--- config.mk ---
export PLATFORM = ihp-sg13g2
export DESIGN_NAME = serial_subtractor
export DESIGN_NICKNAME = d
export VERILOG_FILES = /design/src/rtl/serial_subtractor.sv
export SDC_FILE = /design/constraint.sdc
export NUM_CORES = 1
export LEC_CHECK = 0
export BUFFER_PORTS_ARGS = -buffer_cell sg13g2_buf_1
export CORE_UTILIZATION = 33
export DETAILED_ROUTE_END_ITERATION = 16
export PLACE_DENSITY = 0.57
export SLEW_MARGIN = 20
export SYNTH_ARGS = -nofsm -noshare
export SYNTH_HDL_FRONTEND = slang
export SYNTH_SLANG_ARGS = --single-unit
--- constraint.sdc ---
create_clock -name clk -period 1 [get_ports clk]
set_input_delay 0.15 -clock clk [delete_from_list [all_inputs] [get_ports clk]]
set_output_delay 0.15 -clock clk [all_outputs]
set_load 0.02 [all_outputs]
--- src/rtl/serial_subtractor.sv ---
// -----------------------------------------------------------------------------
// serial_subtractor
//   Bit-serial, LSB-first unsigned subtractor computing (a - b) mod 2^WIDTH.
//   One bit pair is processed per cycle by a full-subtractor cell built from
//   two cascaded half-subtractor stages, with the borrow carried in a flop.
//   A start/done handshake allows one operation in flight at a time.
//
// Ports:
//   clk        in   rising-edge clock
//   rst_n      in   asynchronous active-low reset
//   start      in   request pulse, only honoured in IDLE
//   a          in   minuend, captured on the accepted start edge
//   b          in   subtrahend, captured on the accepted start edge
//   busy       out  high while bits are being shifted
//   done       out  one-cycle pulse when diff/borrow_out are updated
//   diff       out  registered result (a - b) mod 2^WIDTH
//   borrow_out out  final borrow, 1 iff a < b
// -----------------------------------------------------------------------------
module serial_subtractor #(
  parameter int WIDTH = 8
) (
  input  logic             clk,
  input  logic             rst_n,
  input  logic             start,
  input  logic [WIDTH-1:0] a,
  input  logic [WIDTH-1:0] b,
  output logic             busy,
  output logic             done,
  output logic [WIDTH-1:0] diff,
  output logic             borrow_out
);

  localparam int CW = (WIDTH > 1) ? $clog2(WIDTH) : 1;
  localparam logic [CW-1:0] LAST_CNT = CW'(WIDTH - 1);

  typedef enum logic [1:0] {
    IDLE  = 2'd0,
    SHIFT = 2'd1,
    DONE  = 2'd2
  } state_e;

  // Half-subtractor cell: returns {borrow, difference} of x - y.
  function automatic logic [1:0] half_sub(input logic x, input logic y);
    half_sub = {(~x) & y, x ^ y};
  endfunction

  state_e           state_q, state_d;
  logic [WIDTH-1:0] sa_q, sa_d;
  logic [WIDTH-1:0] sb_q, sb_d;
  logic [WIDTH-1:0] res_q, res_d;
  logic [WIDTH-1:0] diff_q, diff_d;
  logic             brw_q, brw_d;
  logic             bout_q, bout_d;
  logic [CW-1:0]    cnt_q, cnt_d;
  logic             busy_q, done_q;

  logic [1:0]       hs1_s;
  logic [1:0]       hs2_s;
  logic             d_s;
  logic             bnext_s;

  // Full-subtractor cell on the current LSBs: first stage subtracts the bits,
  // second stage subtracts the incoming borrow from that partial difference.
  always_comb begin
    hs1_s   = half_sub(sa_q[0], sb_q[0]);
    hs2_s   = half_sub(hs1_s[0], brw_q);
    d_s     = hs2_s[0];
    bnext_s = hs1_s[1] | hs2_s[1];
  end

  // Next-state and datapath update logic.
  always_comb begin
    state_d = state_q;
    sa_d    = sa_q;
    sb_d    = sb_q;
    res_d   = res_q;
    diff_d  = diff_q;
    brw_d   = brw_q;
    bout_d  = bout_q;
    cnt_d   = cnt_q;
    case (state_q)
      IDLE: begin
        if (start) begin
          sa_d    = a;
          sb_d    = b;
          brw_d   = 1'b0;
          cnt_d   = '0;
          state_d = SHIFT;
        end else begin
          state_d = IDLE;
        end
      end
      SHIFT: begin
        sa_d  = {1'b0, sa_q[WIDTH-1:1]};
        sb_d  = {1'b0, sb_q[WIDTH-1:1]};
        // New result bit enters at the MSB; after WIDTH shifts the first
        // (least significant) bit has arrived at bit 0.
        res_d = {d_s, res_q[WIDTH-1:1]};
        brw_d = bnext_s;
        cnt_d = cnt_q + CW'(1);
        if (cnt_q == LAST_CNT) begin
          diff_d  = {d_s, res_q[WIDTH-1:1]};
          bout_d  = bnext_s;
          state_d = DONE;
        end else begin
          state_d = SHIFT;
        end
      end
      DONE: begin
        state_d = IDLE;
      end
      default: begin
        state_d = IDLE;
      end
    endcase
  end

  // State, datapath and registered status outputs.
  always_ff @(posedge clk or negedge rst_n) begin
    if (!rst_n) begin
      state_q <= IDLE;
      sa_q    <= '0;
      sb_q    <= '0;
      res_q   <= '0;
      diff_q  <= '0;
      brw_q   <= 1'b0;
      bout_q  <= 1'b0;
      cnt_q   <= '0;
      busy_q  <= 1'b0;
      done_q  <= 1'b0;
    end else begin
      state_q <= state_d;
      sa_q    <= sa_d;
      sb_q    <= sb_d;
      res_q   <= res_d;
      diff_q  <= diff_d;
      brw_q   <= brw_d;
      bout_q  <= bout_d;
      cnt_q   <= cnt_d;
      // Status flags are registered from the next state so they line up
      // exactly with the state they describe.
      busy_q  <= (state_d == SHIFT);
      done_q  <= (state_d == DONE);
    end
  end

  assign busy       = busy_q;
  assign done       = done_q;
  assign diff       = diff_q;
  assign borrow_out = bout_q;

endmodule

==> reports/qor.csv, run 1 <==
metric,value,unit
status,"complete, no violations",
Max Cap Violations,0,
Max-slew headroom,0.902,
CP Cell Sequence,"nand2_1, nor3_2, buf_8, mux2_1",
share of the synthesized area in the top cell type,0.618,
DR vias,1251,
CTS Buf Count,9,
"commonest cells after routing, fill and taps aside","38 x dfrbpq_1, 37 x buf_1, 24 x a22oi_1",
final net count,214,
initial core utilization,0.350,
Startpoint Class,flip-flop,
Die Span X,131,µm
RePlAce Congestion,0.490,
critical setup path kind,flip-flop to flip-flop,
drt drc,0,
Worst path slowest cell,dfrbpq_1,
Worst setup EP type,flip-flop,
initial antenna violation count,0,
Clock Path Buffers,2,
H-tree levels,3,
Post-Syn Area per Cell,21.4,µm²
maximum vdd ir drop,19.4,mV
Antenna diodes,0,
WHS,0.134,ns
clock slew at reported path FFs,0.04,ns
antenna-violating nets left,0,
CP Buf/Inv Count,1,
Port Buf Inserts,29,
area grow syn2layout,17.3,%
sequential share of the synthesized area,0.618,
Ports,30,
Post-Place Cell Area,3380,µm²
max-fanout violation count,0,
r2r setup slk,0.08,ns
Detailed Route WL,5150,µm
site row count,24,
vias in the first global route,1345,
drt first-iter violations,75,
Via-to-Cell Ratio,6.42,
Worst Hold Class,primary input to flip-flop,
Setup TNS,0,ns
register area,1860,µm²
CP max stage delay,0.23,ns
die area,17100,µm²
RSZ-0062 raised after global routing,false,
chip height,131,µm
first-pass GRT wire length,8460,µm
Layout Utilization,0.410,
max-slew violations,0,
"Cell Area, Synth",3020,µm²
# setup viols final,0,
post-DP HPWL,4000,µm
gr usage total,0.0454,
area of the multi-input gates,1010,µm²
Final Instance Area,3540,µm²
Worst EP required,1.11,ns
clk sinks,38,
CTS tree,built,
largest net degree at the start of global routing,9,
P_leak,0.336,µW
skew final,0.00510,ns
DR pass1 iterations,5,
Worst path top cell family by delay,simple AND/OR/NAND/NOR gates,
maximum fanout along the worst path,8,
Final Hold Viols,0,
largest area contributor in the netlist,dfrbpq_1,
Core ar.,8620,µm²
share of layout cells above drive strength 1,0.133,
tap cells,0,
number of register bits inferred by synthesis,38,
Final min period,0.918,ns
CTS root buf,buf_4,
Synth cell types,20,
Slew @ Worst Pin,0.246,ns
final period utilization,0.918,
pwr dens,1500,nW/µm²
Post-Synthesis Cells,141,
Filler Cells Inserted,539,
grt total ovfl,0,
Syn. warnings,1,
"commonest non-fill, non-tap cell in the layout",dfrbpq_1,
worst-skew pair later-pin latency,0.23,ns
Max Clk Rate,1.09,GHz
WP data arrival,1.03,ns
Syn Nets,160,
Routed WL per cell,26.4,µm
Area contributors post-synth,"dfrbpq_1 62%, mux2_1 10%, a22oi_1 8.6%, o21ai_1 5.7%, nand2_1 3.1%",
-- repair_timing --
action,4_1_cts,5_1_grt
setup buffers,0,0
hold buffers,0,0
gates cloned,0,0
resized for setup,2,3
setup endpoints to repair,1,3
-- worst paths after layout --
kind	startpoint	to	cells past startpoint
worst max-delay path	cnt_q[1]$_DFFE_PN0P_	diff[0]$_DFFE_PN0P_	4
worst min-delay path	a[6]	sa_q[6]$_DFFE_PN0P_	3
worst max register to register	cnt_q[1]$_DFFE_PN0P_	diff[0]$_DFFE_PN0P_	4
worst min register to register	sb_q[2]$_DFFE_PN0P_	sb_q[2]$_DFFE_PN0P_	2
max in group asynchronous	rst_n	diff[2]$_DFFE_PN0P_	3
min in group asynchronous	rst_n	sb_q[5]$_DFFE_PN0P_	1
-- Yosys cell counts --
| cell | n |
|---|---|
| dfrbpq_1 | 38 |
| a22oi_1 | 24 |
| o21ai_1 | 19 |
| mux2_1 | 17 |
| nand2_1 | 13 |
| inv_1 | 5 |
| buf_2 | 3 |
| buf_8 | 3 |
| nor2b_1 | 3 |
| a21oi_1 | 2 |
| nand2b_1 | 2 |
| nor2_1 | 2 |
| nor2_2 | 2 |
| xnor2_1 | 2 |
| a21o_1 | 1 |
| and2_1 | 1 |
| buf_1 | 1 |
| inv_2 | 1 |
| nand4_1 | 1 |
| nor3_2 | 1 |
-- worst register-to-register path, delay by kind of cell, from the launching register on --
| family | cells | stage delay, ns |
|---|---|---|
| mux | 1 | 0.16 |
| flops | 1 | 0.23 |
| simple gates | 2 | 0.28 |
| buf+inv | 1 | 0.13 |
-- report_power, final --
part | total, µW | switching, µW | internal (µW)
registers | 3270 | 283 | 2990
clock network | 674 | 338 | 335
logic | 1360 | 659 | 703
-- through the flow --
| stage | instances | power (µW) | setup WS, ns |
|---|---|---|---|
| 2_1_floorplan | 141 | 4250 | 0.118 |
| 3_3_place_gp | 184 | 4620 | 0.105 |
| 3_5_place_dp | 184 | 4670 | 0.0748 |
| 4_1_cts | 195 | 5360 | 0.0263 |
| 5_1_grt | 195 | 5640 | 0.00185 |
| 6_report | 195 | 5310 | 0.0822 |
-- routing by layer --
layer / track usage / vias to the layer above / wire length, µm / share of wire
Metal5: 0 / - / 5 / 0.00097
Metal4: 0.00137 / 2 / 149 / 0.029
Metal3: 0.0691 / 34 / 2230 / 0.43
Metal2: 0.118 / 564 / 2760 / 0.54
Metal1: - / 651 / - / -
-- flip-flops by register name, indices dropped and copies added (netlist names) --
register,flops
diff,8
sa_q,8
sb_q,8
res_q,7
cnt_q,3
borrow_out,1
brw_q,1
busy,1
done,1
-- layout make-up --
| type | count | area share |
|---|---|---|
| clock buffers | 9 | 0.0369 |
| clock inverters | 2 | 0.00308 |
| inverters | 6 | 0.00975 |
| multi-input cells | 90 | 0.287 |
| flip-flops and latches | 38 | 0.526 |
| repair buffers | 50 | 0.137 |
-- logic make-up after synthesis --
family,count (synthesis),share of synthesized area
flip-flops,38,0.618
buffers and inverters,13,0.0463
XOR/XNOR,2,0.00963
AO/OA/AOI/OAI,46,0.154
multiplexers,17,0.102
AND/OR/NAND/NOR,25,0.0704
No activity file was read; power rests on OpenSTA's default activity.
==> run 2: changes to the inputs <==
--- a/config.mk
+++ b/config.mk
@@ -5,7 +5,7 @@
 export SDC_FILE = /design/constraint.sdc
 export NUM_CORES = 1
 export LEC_CHECK = 0
-export BUFFER_PORTS_ARGS = -buffer_cell sg13g2_buf_1
+export BUFFER_PORTS_ARGS = -buffer_cell sg13g2_buf_2
 export CORE_UTILIZATION = 33
 export DETAILED_ROUTE_END_ITERATION = 16
 export PLACE_DENSITY = 0.57
==> run 2 against run 1 <==
Fmax rose by 0.76%. Sequential share of layout area barely moved. Final area barely moved. Via count fell by 0.32%. Die area did not move. Combinational power barely moved. Setup slack improved by 0.0069 ns. Flip-flop and latch count did not move. Critical path type unchanged. Largest power group unchanged.
==> reports/qor.csv, run 2 (same netlist as run 1, synthesis figures left out) <==
metric,value,unit,change
clock slew at reported path FFs,0.05,ns,was 0.04 ns
Max Clk Rate,1.10,GHz,was 1.09 GHz
pwr dens,1500,nW/µm²,about the same
area of the multi-input gates,1020,µm²,was 1010 µm²
max-fanout violation count,0,,unchanged
largest net degree at the start of global routing,9,,unchanged
CTS tree,built,,unchanged
tap cells,0,,unchanged
site row count,24,,unchanged
final net count,217,,was 214
initial core utilization,0.350,,unchanged
gr usage total,0.0449,,was 0.0454
grt total ovfl,0,,unchanged
Cell Count Post-Placement,186,,was 184
Flop pwr share,0.616,,was 0.617
Via-to-Cell Ratio,6.30,,was 6.42
Internal,4030,µW,about the same
P_sw,1280,µW,about the same
Detailed Route WL,5300,µm,was 5150 µm
switch share,0.241,,about the same
register area,1860,µm²,unchanged
total power,5320,µW,was 5310 µW
Logic pwr share,0.257,,about the same
maximum vdd ir drop,6.69,mV,was 19.4 mV
skew final,0.00834,ns,was 0.00510 ns
Routed WL per cell,26.8,µm,was 26.4 µm
Final Hold Viols,0,,unchanged
drt drc,0,,unchanged
Worst Hold Class,primary input to flip-flop,,unchanged
Filler Cells Inserted,538,,was 539
Max-slew headroom,0.919,,was 0.902
drt first-iter violations,87,,was 75
Worst EP required,1.11,ns,about the same
final period utilization,0.911,,was 0.918
max-slew violations,0,,unchanged
DR pass1 iterations,4,,was 5
Antenna diodes,0,,unchanged
status,"complete, no violations",,unchanged
Post-Place Cell Area,3380,µm²,about the same
Final Instance Area,3530,µm²,was 3540 µm²
maximum fanout along the worst path,8,,unchanged
RePlAce Congestion,0.490,,about the same
CTS root buf,buf_4,,unchanged
# setup viols final,0,,unchanged
Setup TNS,0,ns,unchanged
vias in the first global route,1256,,was 1345
die area,17100,µm²,unchanged
DR vias,1247,,was 1251
clock power share,0.127,,about the same
"commonest non-fill, non-tap cell in the layout",dfrbpq_1,,unchanged
Startpoint Class,flip-flop,,unchanged
WP data arrival,1.02,ns,was 1.03 ns
initial antenna violation count,0,,unchanged
Port Buf Inserts,29,,unchanged
P_leak,0.336,µW,about the same
area grow syn2layout,17.2,%,was 17.3%
critical setup path kind,flip-flop to flip-flop,,unchanged
"commonest cells after routing, fill and taps aside","38 x dfrbpq_1, 34 x buf_2, 24 x a22oi_1",,"was 38 x dfrbpq_1, 37 x buf_1, 24 x a22oi_1"
Worst setup EP type,flip-flop,,unchanged
Slew @ Worst Pin,0.204,ns,was 0.246 ns
worst-skew pair later-pin latency,0.23,ns,about the same
H-tree levels,3,,unchanged
antenna-violating nets left,0,,unchanged
share of layout cells above drive strength 1,0.253,,was 0.133
chip height,131,µm,unchanged
clk sinks,38,,unchanged
Layout Utilization,0.410,,about the same
Final min period,0.911,ns,was 0.918 ns
Clock Path Buffers,2,,unchanged
Final Non-Filler Cells,198,,was 195
Core ar.,8620,µm²,unchanged
RSZ-0062 raised after global routing,false,,unchanged
post-DP HPWL,4040,µm,was 4000 µm
Ports,30,,unchanged
Max Cap Violations,0,,unchanged
first-pass GRT wire length,8300,µm,was 8460 µm
CTS Buf Count,9,,unchanged
Die Span X,131,µm,unchanged
run 2: cell count changes in the layout (fill, tap and decap cells not counted):
cell	change
buf_1	-20
buf_2	+29
buf_4	-2
buf_8	-4
nand2_1	-1
nand2_2	+1
run 2: worst max-delay path, cell delays in order (launching register included):
cell	delay, ns
dfrbpq_1	0.20
inv_1	0.07
nand2_2	0.08
nor3_2	0.15
buf_8	0.13
mux2_1	0.16
run 2: power groups by stage:
stage,Combinational (µW),Clock (µW),Sequential (µW)
after global routing,1510,747,3340
after detailed placement,1370,0,3310
final,1370,676,3270
after floorplan,905,0,3350
after CTS,1370,694,3290
after global placement,1330,0,3280
run 2: metrics by stage:
stage | setup WS, ns | hold WS, ns
2_1_floorplan | 0.118 | 0.247
3_3_place_gp | 0.0850 | 0.278
3_5_place_dp | 0.0794 | 0.278
4_1_cts | 0.0262 | 0.120
5_1_grt | 0.00942 | 0.118
6_report | 0.0891 | 0.131
run 2: layout make-up:
type,instances,area share
Clock inverter,2,0.00308
Clock buffer,9,0.0370
Multi-Input combinational cell,90,0.288
Timing Repair Buffer,53,0.136
Inverter,6,0.00975
Sequential cell,38,0.527
run 2: final timing paths:
kind                                     start             endpoint  depth (start not counted)  slack (ns)
max in group asynchronous                rst_n  sa_q[5]$_DFFE_PN0P_                          2        0.55
min in group asynchronous                rst_n  sb_q[3]$_DFFE_PN0P_                          1        0.17
hold reg to reg            sa_q[3]$_DFFE_PN0P_  sa_q[3]$_DFFE_PN0P_                          2        0.29
setup reg to reg                done$_DFF_PN0_  diff[4]$_DFFE_PN0P_                          5        0.09
hold / removal                            b[1]  sb_q[1]$_DFFE_PN0P_                          3        0.13
setup / recovery                done$_DFF_PN0_  diff[4]$_DFFE_PN0P_                          5        0.09
run 2: per-layer routing:
layer / wire length, µm / share of wire / track usage
Metal5: 0 / 0 / 0
Metal2: 2830 / 0.53 / 0.113
Metal4: 116 / 0.022 / 0
Metal3: 2350 / 0.44 / 0.0720
run 2: repair_timing:
action,in CTS,in global routing
hold buffers,0,0
endpoints found under the setup margin,0,12
resized for setup,0,3
setup buffers,0,1
==> run 3: changes to the inputs <==
--- a/config.mk
+++ b/config.mk
@@ -5,10 +5,10 @@
 export SDC_FILE = /design/constraint.sdc
 export NUM_CORES = 1
 export LEC_CHECK = 0
+export ABC_AREA = 1
 export BUFFER_PORTS_ARGS = -buffer_cell sg13g2_buf_2
 export CORE_UTILIZATION = 33
 export DETAILED_ROUTE_END_ITERATION = 16
-export PLACE_DENSITY = 0.57
 export SLEW_MARGIN = 20
 export SYNTH_ARGS = -nofsm -noshare
 export SYNTH_HDL_FRONTEND = slang
==> run 3 against run 2 <==
Combinational power down 7%. Synthesized cell count up 30%. Critical path depth up 1. Largest cell class unchanged. Largest power group unchanged.
==> reports/qor.csv, run 3 <==
metric,value,unit,change
WHS,0.103,ns,was 0.131 ns
clock slew at reported path FFs,0.04,ns,was 0.05 ns
worst-skew pair later-pin latency,0.22,ns,was 0.23 ns
site row count,24,,unchanged
Startpoint Class,flip-flop,,unchanged
"commonest cells after routing, fill and taps aside","78 x nand2_1, 38 x dfrbpq_1, 33 x buf_2",,"was 38 x dfrbpq_1, 34 x buf_2, 24 x a22oi_1"
tap cells,0,,unchanged
"Cell Area, Synth",2980,µm²,was 3020 µm²
first-pass GRT wire length,7980,µm,was 8300 µm
maximum vdd ir drop,11.8,mV,was 6.69 mV
Post-Synthesis Cells,184,,was 141
vias in the first global route,1395,,was 1256
share of the synthesized area in the top cell type,0.625,,was 0.618
Antenna diodes,0,,unchanged
Cell Count Post-Placement,224,,was 186
Detailed Route WL,4880,µm,was 5300 µm
critical setup path kind,flip-flop to flip-flop,,unchanged
clk sinks,38,,unchanged
Max Clk Rate,1.11,GHz,was 1.10 GHz
Filler Cells Inserted,559,,was 538
die area,16900,µm²,was 17100 µm²
Metal2 WL,2430,µm,was 2830 µm
DR vias,1300,,was 1247
number of register bits inferred by synthesis,38,,unchanged
H-tree levels,3,,unchanged
WP data arrival,1.01,ns,was 1.02 ns
"top cells by count, synth","78 x nand2_1, 38 x dfrbpq_1, 17 x inv_1",,"was 38 x dfrbpq_1, 24 x a22oi_1, 19 x o21ai_1"
grt total ovfl,0,,unchanged
Max Cap Violations,0,,unchanged
Post-synth top flop,dfrbpq_1,,unchanged
Metal3 wire len,2420,µm,was 2350 µm
pwr dens,1440,nW/µm²,was 1500 nW/µm²
Synth cell types,15,,was 20
chip height,130,µm,was 131 µm
Core ar.,8580,µm²,was 8620 µm²
Setup TNS,0,ns,unchanged
Post-Syn Area per Cell,16.2,µm²,was 21.4 µm²
largest net degree at the start of global routing,9,,unchanged
slack of the critical path,0.0982,ns,was 0.0891 ns
CTS tree,built,,unchanged
sequential share of the synthesized area,0.625,,was 0.618
P_leak,0.329,µW,was 0.336 µW
share of layout cells above drive strength 1,0.213,,was 0.253
"commonest non-fill, non-tap cell in the layout",nand2_1,,was dfrbpq_1
max-slew violations,0,,unchanged
maximum fanout along the worst path,7,,was 8
RSZ-0062 raised after global routing,false,,unchanged
Layout Utilization,0.408,,was 0.410
Final Non-Filler Cells,235,,was 198
initial core utilization,0.347,,was 0.350
Worst EP required,1.11,ns,about the same
# setup viols final,0,,unchanged
Syn Nets,203,,was 160
Routed WL per cell,20.8,µm,was 26.8 µm
Place WS,0.0911,ns,was 0.0794 ns
skew final,0.00350,ns,was 0.00834 ns
gr usage total,0.0424,,was 0.0449
area grow syn2layout,17.4,%,was 17.2%
largest area contributor in the netlist,dfrbpq_1,,unchanged
max-fanout violation count,0,,unchanged
Metal4 routed WL,28,µm,was 116 µm
Max-slew headroom,0.912,,was 0.919
Ports,30,,unchanged
status,"complete, no violations",,unchanged
Area contributors post-synth,"dfrbpq_1 62%, nand2_1 19%, nand3_1 4.9%, o21ai_1 4.6%, inv_1 3.1%",,"was dfrbpq_1 62%, mux2_1 10%, a22oi_1 8.6%, o21ai_1 5.7%, nand2_1 3.1%"
post-DP HPWL,3700,µm,was 4040 µm
initial antenna violation count,0,,unchanged
Die Span X,130,µm,was 131 µm
drt first-iter violations,38,,was 87
final net count,254,,was 217
Slew @ Worst Pin,0.220,ns,was 0.204 ns
drt drc,0,,unchanged
Final min period,0.902,ns,was 0.911 ns
antenna-violating nets left,0,,unchanged
Worst setup EP type,flip-flop,,unchanged
Via-to-Cell Ratio,5.53,,was 6.30
Worst Hold Class,primary input to flip-flop,,unchanged
Final Hold Viols,0,,unchanged
final period utilization,0.902,,was 0.911
most frequent cell after synthesis,nand2_1,,was dfrbpq_1
DR pass1 iterations,4,,unchanged
Clock Path Buffers,2,,unchanged
RePlAce Congestion,0.482,,was 0.490
CTS root buf,buf_4,,unchanged
Port Buf Inserts,29,,unchanged
CTS Buf Count,9,,unchanged
Syn. warnings,1,,unchanged
run 3: critical path: stages (launching register included):
cell and delay, ns:
dfrbpq_1 0.20, inv_1 0.06, nor2_2 0.06, nor2_2 0.14, buf_1 0.19, nand2_1 0.08, nand3_1 0.05
run 3: final cells by class:
class / count / area, µm² / area share
sequential: 38 / 1860 / 0.532
multi-input combinational: 122 / 969 / 0.277
timing repair buffer: 46 / 425 / 0.121
clock buffer: 9 / 131 / 0.0374
inverter: 18 / 99.8 / 0.0285
clock inverter: 2 / 10.9 / 0.00311
run 3: report_power, final:
part           internal, µW  switching (µW)
clock                   335             336
combinational           502             764
sequential             2910             203
total                  3740            1300
run 3: worst paths after layout:
check / startpoint / to / slack [ns] / depth (start not counted)
worst max register to register: busy$_DFF_PN0_ / sa_q[0]$_DFFE_PN0P_ / 0.1 / 6
worst min-delay path: a[7] / sa_q[7]$_DFFE_PN0P_ / 0.10 / 3
worst max-delay path: busy$_DFF_PN0_ / sa_q[0]$_DFFE_PN0P_ / 0.1 / 6
max in group asynchronous: rst_n / sb_q[0]$_DFFE_PN0P_ / 0.53 / 2
worst min register to register: cnt_q[2]$_DFFE_PN0P_ / cnt_q[2]$_DFFE_PN0P_ / 0.27 / 1
min in group asynchronous: rst_n / diff[2]$_DFFE_PN0P_ / 0.18 / 1
run 3: metal layers:
metal | track usage | share of wire | vias to the layer above
Metal1 | - | - | 707
Metal2 | 0.0966 | 0.50 | 579
Metal3 | 0.0751 | 0.50 | 14
Metal4 | 0 | 0.0057 | 0
Metal5 | 0 | 0 | -
run 3: repair_timing:
item	CTS	global route
setup endpoints to repair	0	3
resized for setup	0	1
setup buffers	0	0
hold buffers	0	0
run 3: per-stage QoR:
step | total power, µW | area (µm²)
6_report | 5050 | 3500
5_1_grt | 5360 | 3500
4_1_cts | 5080 | 3490
3_5_place_dp | 4410 | 3350
3_3_place_gp | 4390 | 3350
2_1_floorplan | 3930 | 2980
run 3: cell families (layout without fill, tap and decap cells):
logic type             after synthesis  count (layout)  synth area share
buffers and inverters               24              75            0.0499
and+or+nand+nor                    103             103             0.267
DFF                                 38              38             0.625
AOI/OAI and AO/OA                   19              19            0.0579
